**src/rtl/ptp_slave_seq_pkg.sv**
```systemverilog
// rtl/ptp_slave_seq_pkg.sv - shared types and constants for the PTP slave sequencer
package ptp_slave_seq_pkg;

  localparam int TS_W  = 48;
  localparam int MS_W  = 31;
  localparam int CYC_W = 17;
  localparam int CYC_MAX = 124999;

  typedef enum logic [2:0] {
    ST_IDLE,
    ST_GAP,
    ST_REQ,
    ST_WAIT_TX,
    ST_WAIT_RESP,
    ST_DONE
  } state_t;

  // Local and remote timestamps share one layout: milliseconds above sub-ms cycles.
  typedef struct packed {
    logic [MS_W-1:0]  ms;
    logic [CYC_W-1:0] cyc;
  } ts_t;

  // Event counters stick at all-ones instead of wrapping back to zero.
  function automatic logic [15:0] sat_inc(input logic [15:0] v);
    return (v == 16'hFFFF) ? v : v + 16'd1;
  endfunction

endpackage

```
**src/rtl/ptp_slave_seq.sv**
```systemverilog
// rtl/ptp_slave_seq.sv - slave-side four-timestamp exchange sequencer
import ptp_slave_seq_pkg::*;

module ptp_slave_seq #(
  parameter int REQ_GAP     = 16,
  parameter int TIMEOUT_CYC = 500000,
  parameter int CYC_MAX     = ptp_slave_seq_pkg::CYC_MAX
) (
  input  logic            clk,
  input  logic            reset,
  input  logic            m_or_s,
  input  logic [TS_W-1:0] timer,
  input  logic            sync_rx,
  input  logic [TS_W-1:0] sync_ts,
  input  logic            req_ready,
  input  logic            req_tx_done,
  input  logic            resp_rx,
  input  logic [TS_W-1:0] resp_ts,
  output logic            ts_1_valid,
  output logic            ts_2_record,
  output logic            ts_3_valid,
  output logic            ts_4_valid,
  output logic [TS_W-1:0] ts_1,
  output logic [TS_W-1:0] ts_3,
  output logic [TS_W-1:0] ts_4,
  output logic            send_req,
  output logic            status_ok,
  output logic            timeout_err,
  output logic [15:0]     done_cnt,
  output logic [15:0]     to_cnt
);

  // One counter serves both the request gap (down) and the exchange timeout (up);
  // it must reach TIMEOUT_CYC because an event on the last cycle still advances it.
  localparam int CNT_MAX = (TIMEOUT_CYC > REQ_GAP) ? TIMEOUT_CYC : REQ_GAP;
  localparam int CNT_W   = $clog2(CNT_MAX + 1);
  localparam logic [CNT_W-1:0] GAP_LOAD = CNT_W'(REQ_GAP - 1);
  localparam logic [CNT_W-1:0] TO_LAST  = CNT_W'(TIMEOUT_CYC - 1);

  state_t           r_state;
  logic [CNT_W-1:0] r_cnt;
  ts_t              r_ts_1;
  ts_t              r_ts_3;
  ts_t              r_ts_4;
  logic             r_ts_1_valid;
  logic             r_ts_2_record;
  logic             r_ts_3_valid;
  logic             r_ts_4_valid;
  logic             r_send_req;
  logic             r_status_ok;
  logic             r_timeout_err;
  logic [15:0]      r_done_cnt;
  logic [15:0]      r_to_cnt;

  ts_t              w_timer;
  logic             w_expired;
  logic             w_restart;

  assign w_timer   = ts_t'(timer);
  assign w_expired = (r_cnt >= TO_LAST);
  // A new Sync preempts every active state; the one-cycle DONE state is allowed to finish.
  assign w_restart = sync_rx && (r_state != ST_DONE);

  // Exchange state machine with registered strobes, timestamps and counters.
  always_ff @(posedge clk or posedge reset) begin
    if (reset) begin
      r_state       <= ST_IDLE;
      r_cnt         <= '0;
      r_ts_1        <= '0;
      r_ts_3        <= '0;
      r_ts_4        <= '0;
      r_ts_1_valid  <= 1'b0;
      r_ts_2_record <= 1'b0;
      r_ts_3_valid  <= 1'b0;
      r_ts_4_valid  <= 1'b0;
      r_send_req    <= 1'b0;
      r_status_ok   <= 1'b0;
      r_timeout_err <= 1'b0;
      r_done_cnt    <= 16'h0;
      r_to_cnt      <= 16'h0;
    end else begin
      r_ts_1_valid  <= 1'b0;
      r_ts_2_record <= 1'b0;
      r_ts_3_valid  <= 1'b0;
      r_ts_4_valid  <= 1'b0;
      r_status_ok   <= 1'b0;
      r_timeout_err <= 1'b0;
      if (m_or_s) begin
        r_state    <= ST_IDLE;
        r_send_req <= 1'b0;
      end else if (w_restart) begin
        r_ts_1        <= ts_t'(sync_ts);
        r_ts_1_valid  <= 1'b1;
        r_ts_2_record <= 1'b1;
        r_cnt         <= GAP_LOAD;
        r_send_req    <= 1'b0;
        r_state       <= ST_GAP;
      end else begin
        unique case (r_state)
          ST_IDLE: begin
            r_send_req <= 1'b0;
          end
          ST_GAP: begin
            if (r_cnt == '0) begin
              r_send_req <= 1'b1;
              r_state    <= ST_REQ;
            end else begin
              r_cnt <= r_cnt - CNT_W'(1);
            end
          end
          ST_REQ: begin
            if (req_ready) begin
              r_send_req <= 1'b0;
              r_cnt      <= '0;
              r_state    <= ST_WAIT_TX;
            end
          end
          ST_WAIT_TX: begin
            if (req_tx_done) begin
              r_ts_3       <= w_timer;
              r_ts_3_valid <= 1'b1;
              r_cnt        <= r_cnt + CNT_W'(1);
              r_state      <= ST_WAIT_RESP;
            end else if (w_expired) begin
              r_timeout_err <= 1'b1;
              r_to_cnt      <= sat_inc(r_to_cnt);
              r_state       <= ST_IDLE;
            end else begin
              r_cnt <= r_cnt + CNT_W'(1);
            end
          end
          ST_WAIT_RESP: begin
            if (resp_rx) begin
              r_ts_4       <= ts_t'(resp_ts);
              r_ts_4_valid <= 1'b1;
              r_state      <= ST_DONE;
            end else if (w_expired) begin
              r_timeout_err <= 1'b1;
              r_to_cnt      <= sat_inc(r_to_cnt);
              r_state       <= ST_IDLE;
            end else begin
              r_cnt <= r_cnt + CNT_W'(1);
            end
          end
          ST_DONE: begin
            r_status_ok <= 1'b1;
            r_done_cnt  <= sat_inc(r_done_cnt);
            r_state     <= ST_IDLE;
          end
          default: begin
            r_send_req <= 1'b0;
            r_state    <= ST_IDLE;
          end
        endcase
      end
    end
  end

  // The sub-millisecond field of the local timer never exceeds its last value.
  a_timer_cyc: assert property (@(posedge clk) disable iff (reset)
    w_timer.cyc <= CYC_W'(CYC_MAX));

  assign ts_1_valid  = r_ts_1_valid;
  assign ts_2_record = r_ts_2_record;
  assign ts_3_valid  = r_ts_3_valid;
  assign ts_4_valid  = r_ts_4_valid;
  assign ts_1        = r_ts_1;
  assign ts_3        = r_ts_3;
  assign ts_4        = r_ts_4;
  assign send_req    = r_send_req;
  assign status_ok   = r_status_ok;
  assign timeout_err = r_timeout_err;
  assign done_cnt    = r_done_cnt;
  assign to_cnt      = r_to_cnt;

endmodule

```
**config.mk**
```make
export PLATFORM = ihp-sg13g2
export DESIGN_NAME = ptp_slave_seq
export DESIGN_NICKNAME = d
export VERILOG_FILES = /design/src/rtl/ptp_slave_seq_pkg.sv /design/src/rtl/ptp_slave_seq.sv
export SDC_FILE = /design/constraint.sdc
export NUM_CORES = 1
export LEC_CHECK = 0
export BUFFER_PORTS_ARGS = -buffer_cell sg13g2_buf_4
export CAP_MARGIN = 5
export CORE_ASPECT_RATIO = 1.5
export CORE_MARGIN = 20
export CORE_UTILIZATION = 47
export DETAILED_ROUTE_END_ITERATION = 16
export GPL_TIMING_DRIVEN = 0
export PLACE_DENSITY = 0.83
export REMOVE_ABC_BUFFERS = 1
export SETUP_SLACK_MARGIN = 0.1
export SYNTH_ARGS = -nofsm -noshare
export SYNTH_HDL_FRONTEND = slang
export SYNTH_SLANG_ARGS = --single-unit
```
**constraint.sdc**
```tcl
create_clock -name clk -period 4.2 [get_ports clk]
set_input_delay 0.63 -clock clk [delete_from_list [all_inputs] [get_ports clk]]
set_output_delay 0.63 -clock clk [all_outputs]
set_load 0.03 [all_outputs]
```
==> flow_summary.json, run 1 <==
{
  "path_delay_family": "buffers and inverters",
  "die-area_um2": 53100,
  "clk_path_buf_depth": 3,
  "antenna_cells": 0,
  "worstSkewPairLatency_ns": 0.30,
  "cts_sinks": 204,
  "fin_setup_tns_ns": 0,
  "total_power_mw": 5.01,
  "routed_wirelength_um": 42000,
  "drcViolationCount": 0,
  "p_clk_frac": 0.320,
  "overflow": 0,
  "crit_path_cell_trace": "buf_1, nand3b_1, and2_1, nor2_1, nand3_1, buf_1, buf_1, buf_1, mux2_1",
  "antenna_found_initial": 0,
  "cts_tree": "done",
  "num_vias": 7494,
  "route.metal3.wl_um": 17000,
  "post-place-ws_ns": 1.81,
  "p_comb_frac": 0.114,
  "arrival_ns": 2.30,
  "fillers": 1560,
  "cts_buffers": 31,
  "skew_ns": 0.00809,
  "ctsHoldBuffers": 0,
  "num_tap_cells": 0,
  "drtIter0Drc": 497,
  "leakage_nw": 967,
  "drtAntennaViolNets": 0,
  "max-cap-violations": 0,
  "whs_ns": 0.287,
  "gp_congestion": 0.629,
  "path_buf_inv": 4,
  "wl_per_cell_um": 35.9,
  "mappedNetlistArea_um2": 16900,
  "power_switching_share": 0.180,
  "pin_count": 334,
  "dpl_cell_area_um2": 21700,
  "cts-root-buf": "buf_8",
  "critPathKind": "flip-flop to flip-flop",
  "vias_per_cell": 6.41,
  "hpwl_um": 34500,
  "yosysSeqAreaShare": 0.591,
  "layout-drive-gt1-share": 0.318,
  "cpMostUsedCell": "buf_1",
  "final_cell_area_um2": 23100,
  "final_nets": 1319,
  "drtPass1Iterations": 5,
  "gr-usage-all-layers": 0.103,
  "fin_util": 0.660,
  "cp_max_fo": 8,
  "setup_ws_ns": 2.08,
  "p_sw_mw": 0.902,
  "rows": 60,
  "slowest_delay_ns": 0.23,
  "internal-power_mw": 4.11,
  "die_x_um": 195,
  "yosys_warnings": 1,
  "dp.cells": 1135,
  "initial_core_util": 0.483,
  "wl_metal4_um": 2120,
  "worst_slew_pin_slew_ns": 0.449,
  "fanout_violations": 0,
  "die_height_um": 272,
  "cts_max_level": 2,
  "core_region_area_um2": 35100,
  "period_needed_ns": 2.12,
  "avgSynthCellArea_um2": 21.8,
  "setup.worst_path.start_class": "flip-flop",
  "postCtsResizedCells": 0,
  "grt_max_degree": 9,
  "cp_slowest_cell": "buf_1",
  "slew_headroom": 0.821,
  "grt_pass1_vias": 7595,
  "power_density_nw_per_um2": 216,
  "areaGrowthSynthToFinish_pct": 36.8,
  "end_kind": "flip-flop",
  "drt-metal2-wl_um": 22800,
  "setup_viol": 0,
  "r2r_setup_slack_ns": 2.08,
  "status": "finished, final reports clean",
  "finalNonFillerCells": 1169,
  "cts.clk_slew.worst_paths_ns": 0.03,
  "postCtsSetupBuffers": 0,
  "grt_setup_unrepaired": "false",
  "critical_path_required_ns": 4.37,
  "ys_ff_latch": 204,
  "fmax_ghz": 0.471,
  "slew_violations": 0,
  "max-vdd-ir-drop_uv": 3200,
  "hp-class": "flip-flop to flip-flop",
  "hold_violations": 0,
  "portBuffers": 333,
  "yosysUniqueCellTypes": 33,
  "seqPwrFrac": 0.566,
  "grt_pass1_wl_um": 61400,
  "synth_cells": 777,
  "finalCritPeriodShare": 0.506
}
## final timing paths
check | startpoint | end | depth (start not counted)
worst max-delay path | r_state[0] | ts_4[16] | 9
worst min register to register | send_req | send_req | 2
min in group asynchronous | reset | ts_4[44] | 4
max in group asynchronous | reset | ts_1[2] | 7
worst max register to register | r_state[0] | ts_4[16] | 9
worst min-delay path | send_req | send_req | 2
## layer usage
metal   part of all wire  global-route usage  vias to the layer above
Metal5                 0                   0                        -
Metal4             0.051             0.00688                        0
Metal3              0.41               0.144                      275
Metal2              0.54               0.278                     3503
Metal1                 -                   -                     3716
## synthesized netlist by cell type
library cell  count  area share
xor2_1            6      0.0051
nor3_2            1     0.00097
buf_4             8      0.0069
and3_1           11      0.0083
a221oi_1         17       0.015
nor2_2            2      0.0013
nor2_1           26       0.011
or2_1             9      0.0048
a22oi_1           5      0.0032
nor3_1           19       0.010
or4_1             5      0.0043
or3_1             2      0.0015
nand3b_1         10      0.0075
nor2b_2           1     0.00075
nand3_1          18      0.0097
nand2b_1          8      0.0043
a21oi_1          28       0.015
a21o_1           12      0.0090
nor2b_1           7      0.0038
and2_1           12      0.0064
xnor2_1          24       0.021
o21ai_1          54       0.029
buf_1            24       0.010
dfrbpq_1        204        0.59
nand2_1          29       0.012
nor4_1           10      0.0064
and4_1            5      0.0043
inv_1            27      0.0087
nor4_2            1      0.0013
buf_8             5      0.0070
nand4_1          13      0.0084
mux2_1          147        0.16
buf_2            27       0.014
## registers in the layout, summed over array words and instances, names as in the netlist
register / cells
done_cnt: 16
r_cnt: 19
r_state: 3
send_req: 1
status_ok: 1
timeout_err: 1
to_cnt: 16
ts_1: 48
ts_2_record: 1
ts_3: 48
ts_3_valid: 1
ts_4: 48
ts_4_valid: 1
## final cells by class
class	count	area, um2	share of cell area
clock inverter	1	10.9	0.000470
clock buffer	33	1390	0.0600
multi-input combinational	482	6120	0.265
timing repair buffer	422	5480	0.237
sequential	204	9990	0.432
inverter	27	147	0.00635
## worst min-delay path: stages, from the launching register on
cell,delay [ns]
dfrbpq_1,0.18
a21oi_1,0.05
a21oi_1,0.03
## cells in the final DEF, fill, tap and decap left out, types with 13 or more instances in the layout
cell type	netlist	routed
nand2_1	29	29
dfrbpq_1	204	204
nor3_1	19	19
buf_4	8	333
buf_16	0	28
mux2_1	147	147
buf_1	24	89
a21oi_1	28	28
nor2_1	26	26
a221oi_1	17	17
nand4_1	13	13
o21ai_1	54	54
inv_1	27	27
xnor2_1	24	24
nand3_1	18	18
## logic make-up after synthesis
kind of cell	after synthesis	synth area share
xor+xnor	30	0.0257
buf+inv	91	0.0473
flops	204	0.591
mux	147	0.158
simple gates	189	0.108
compound gates	116	0.0708
## power by group through the flow
stage | sequential (mW) | combinational [mW] | clock (mW)
2_1_floorplan | 2.98 | 0.179 | 0
3_3_place_gp | 2.90 | 0.530 | 0
3_5_place_dp | 2.86 | 0.568 | 0
4_1_cts | 2.84 | 0.571 | 1.62
5_1_grt | 2.84 | 0.604 | 1.68
6_report | 2.84 | 0.570 | 1.60
Power figures use the tool's default switching activity.
==> inputs of run 2 (changes only) <==
Clock period 4.2 ns to 1.85 ns, I/O delays scaled along.
==> run 2 against run 1 <==
  * Combinational power increased by 140%
  * Register-to-register slack lost 1.9 ns
  * Clock skew increased by 0.0028 ns
  * Final area grew 1.7%
  * Flip-flop and latch count did not move
  * Critical path type unchanged
  * Via count grew 1.8%
  * Sequential share of layout area fell by 0.72 points
  * Hold slack worse by 0.12 ns
  * Clock power rose by 130%
  * Clock-buffer cell count unchanged
  * Total power rose by 130%
  * Routed wire length is 1.4% higher
==> flow_summary.json, run 2 (synthesis gave the netlist of run 1 again) <==
{
  "hpwl_um": 34500,
  "antenna_found_initial": 0,
  "final_nets": 1348,
  "slowest_delay_ns": 0.28,
  "hp-class": "input port to flip-flop",
  "areaGrowthSynthToFinish_pct": 39.1,
  "post-place-ws_ns": -0.282,
  "cts.clk_slew.worst_paths_ns": 0.03,
  "worstSkewPairLatency_ns": 0.30,
  "layout-drive-gt1-share": 0.348,
  "antenna_cells": 0,
  "end_kind": "flip-flop",
  "status": "finished, final reports clean",
  "seqPwrFrac": 0.564,
  "critical_path_required_ns": 2.01,
  "hold_violations": 0,
  "initial_core_util": 0.483,
  "r2r_setup_slack_ns": 0.15,
  "max-cap-violations": 0,
  "worst_slew_pin_slew_ns": 0.308,
  "path_delay_family": "compound AO/OA/AOI/OAI gates",
  "grt_setup_unrepaired": "true",
  "cpMostUsedCell": "a221oi_1",
  "cts_sinks": 204,
  "power_density_nw_per_um2": 485,
  "grt_pass1_wl_um": 61700,
  "drcViolationCount": 0,
  "slew_violations": 0,
  "fillers": 1523,
  "period_needed_ns": 1.70,
  "finalCritPeriodShare": 0.917,
  "fin_util": 0.671,
  "gp_congestion": 0.629,
  "cts_max_level": 2,
  "mostFrequentLayoutCells": "buf_4, dfrbpq_1, mux2_1, buf_1, o21ai_1",
  "rows": 60,
  "grt_max_degree": 9,
  "vias_per_cell": 6.37,
  "setup_ws_ns": 0.154,
  "layout_commonest_cell": "buf_4",
  "portBuffers": 333,
  "core_region_area_um2": 35100,
  "fmax_ghz": 0.589,
  "overflow": 0,
  "num_vias": 7628,
  "finalNonFillerCells": 1198,
  "gr-usage-all-layers": 0.103,
  "drtPass1Iterations": 4,
  "path_buf_inv": 2,
  "die-area_um2": 53100,
  "drtAntennaViolNets": 0,
  "setup.worst_path.start_class": "flip-flop",
  "cts-root-buf": "buf_8",
  "whs_path_depth": 2,
  "max-vdd-ir-drop_uv": 6080,
  "ff2ff_path_depth": 8,
  "setup_viol": 0,
  "crit_path_cell_trace": "and4_2, a22oi_1, a221oi_1, buf_4, nor2_2, buf_4, a221oi_1, a221oi_1",
  "routed_wirelength_um": 42600,
  "arrival_ns": 1.86,
  "pin_count": 334,
  "cp.depth": 8,
  "clk_path_buf_depth": 3,
  "cts_buffers": 31,
  "p_clk_frac": 0.319,
  "cts_tree": "done",
  "dp.cells": 1135,
  "p_comb_frac": 0.117,
  "cp_max_fo": 8,
  "drtIter0Drc": 491,
  "power_switching_share": 0.181,
  "ctsHoldBuffers": 0,
  "grt_pass1_vias": 7652,
  "die_x_um": 195,
  "wl_per_cell_um": 35.6,
  "critPathKind": "flip-flop to flip-flop",
  "die_height_um": 272,
  "internal-power_mw": 9.35,
  "leakage_nw": 951,
  "p_sw_mw": 2.07,
  "num_tap_cells": 0,
  "cp_slowest_cell": "a221oi_1",
  "skew_ns": 0.0109,
  "fanout_violations": 0,
  "slew_headroom": 0.877
}
==> run 2: cell count changes in the layout (fill, tap and decap cells not counted), sizes merged <==
cell and change:
buf +29
==> run 2: worst paths after layout <==
path                             start     endpoint
max                           r_cnt[2]     r_cnt[8]
min                          timer[16]     ts_3[16]
max reg2reg                   r_cnt[2]     r_cnt[8]
min reg2reg                done_cnt[5]  done_cnt[5]
max in group asynchronous        reset      ts_1[2]
min in group asynchronous        reset     ts_4[44]
==> run 2: layer usage <==
metal   track usage  vias to the layer above  wire length (um)
Metal1            -                     3766                 -
Metal2        0.281                     3523             23100
Metal3        0.144                      337             17100
Metal4      0.00628                        2              2470
Metal5            0                        -                 5
==> run 2: power groups by stage <==
| stage | registers (mW) | clock network, mW | logic (mW) |
|---|---|---|---|
| after floorplan | 6.75 | 0 | 0.405 |
| after global placement | 6.59 | 0 | 1.20 |
| after detailed placement | 6.48 | 0 | 1.29 |
| after CTS | 6.44 | 3.67 | 1.30 |
| after global routing | 6.46 | 3.81 | 1.42 |
| final | 6.44 | 3.65 | 1.34 |
==> run 2: layout make-up <==
class                      count  area, um2  area share
multi-input combinational    482       6170       0.262
clock inverter                 1       10.9    0.000463
sequential                   204      10000       0.425
clock buffer                  33       1390      0.0590
inverter                      27        147     0.00624
timing repair buffer         451       5830       0.248
==> run 2: repair_timing <==
| item | 4_1_cts | 5_1_grt |
|---|---|---|
| setup buffers | 6 | 23 |
| setup endpoints to repair | 80 | 92 |
| gates resized for setup | 23 | 30 |
| pin swaps | 3 | 11 |
==> run 2: per-stage QoR <==
stage               setup TNS [ns]  hold slack [ns]  cell area [um2]  power (mW)
CTS                              0            0.150            23300        11.4
detailed placement           -6.77            0.286            21700        7.77
finish                           0            0.170            23500        11.4
floorplan                  -471.30            0.290            16300        7.16
global route                     0            0.138            23500        11.7
global placement           -829.22            0.277            21100        7.79
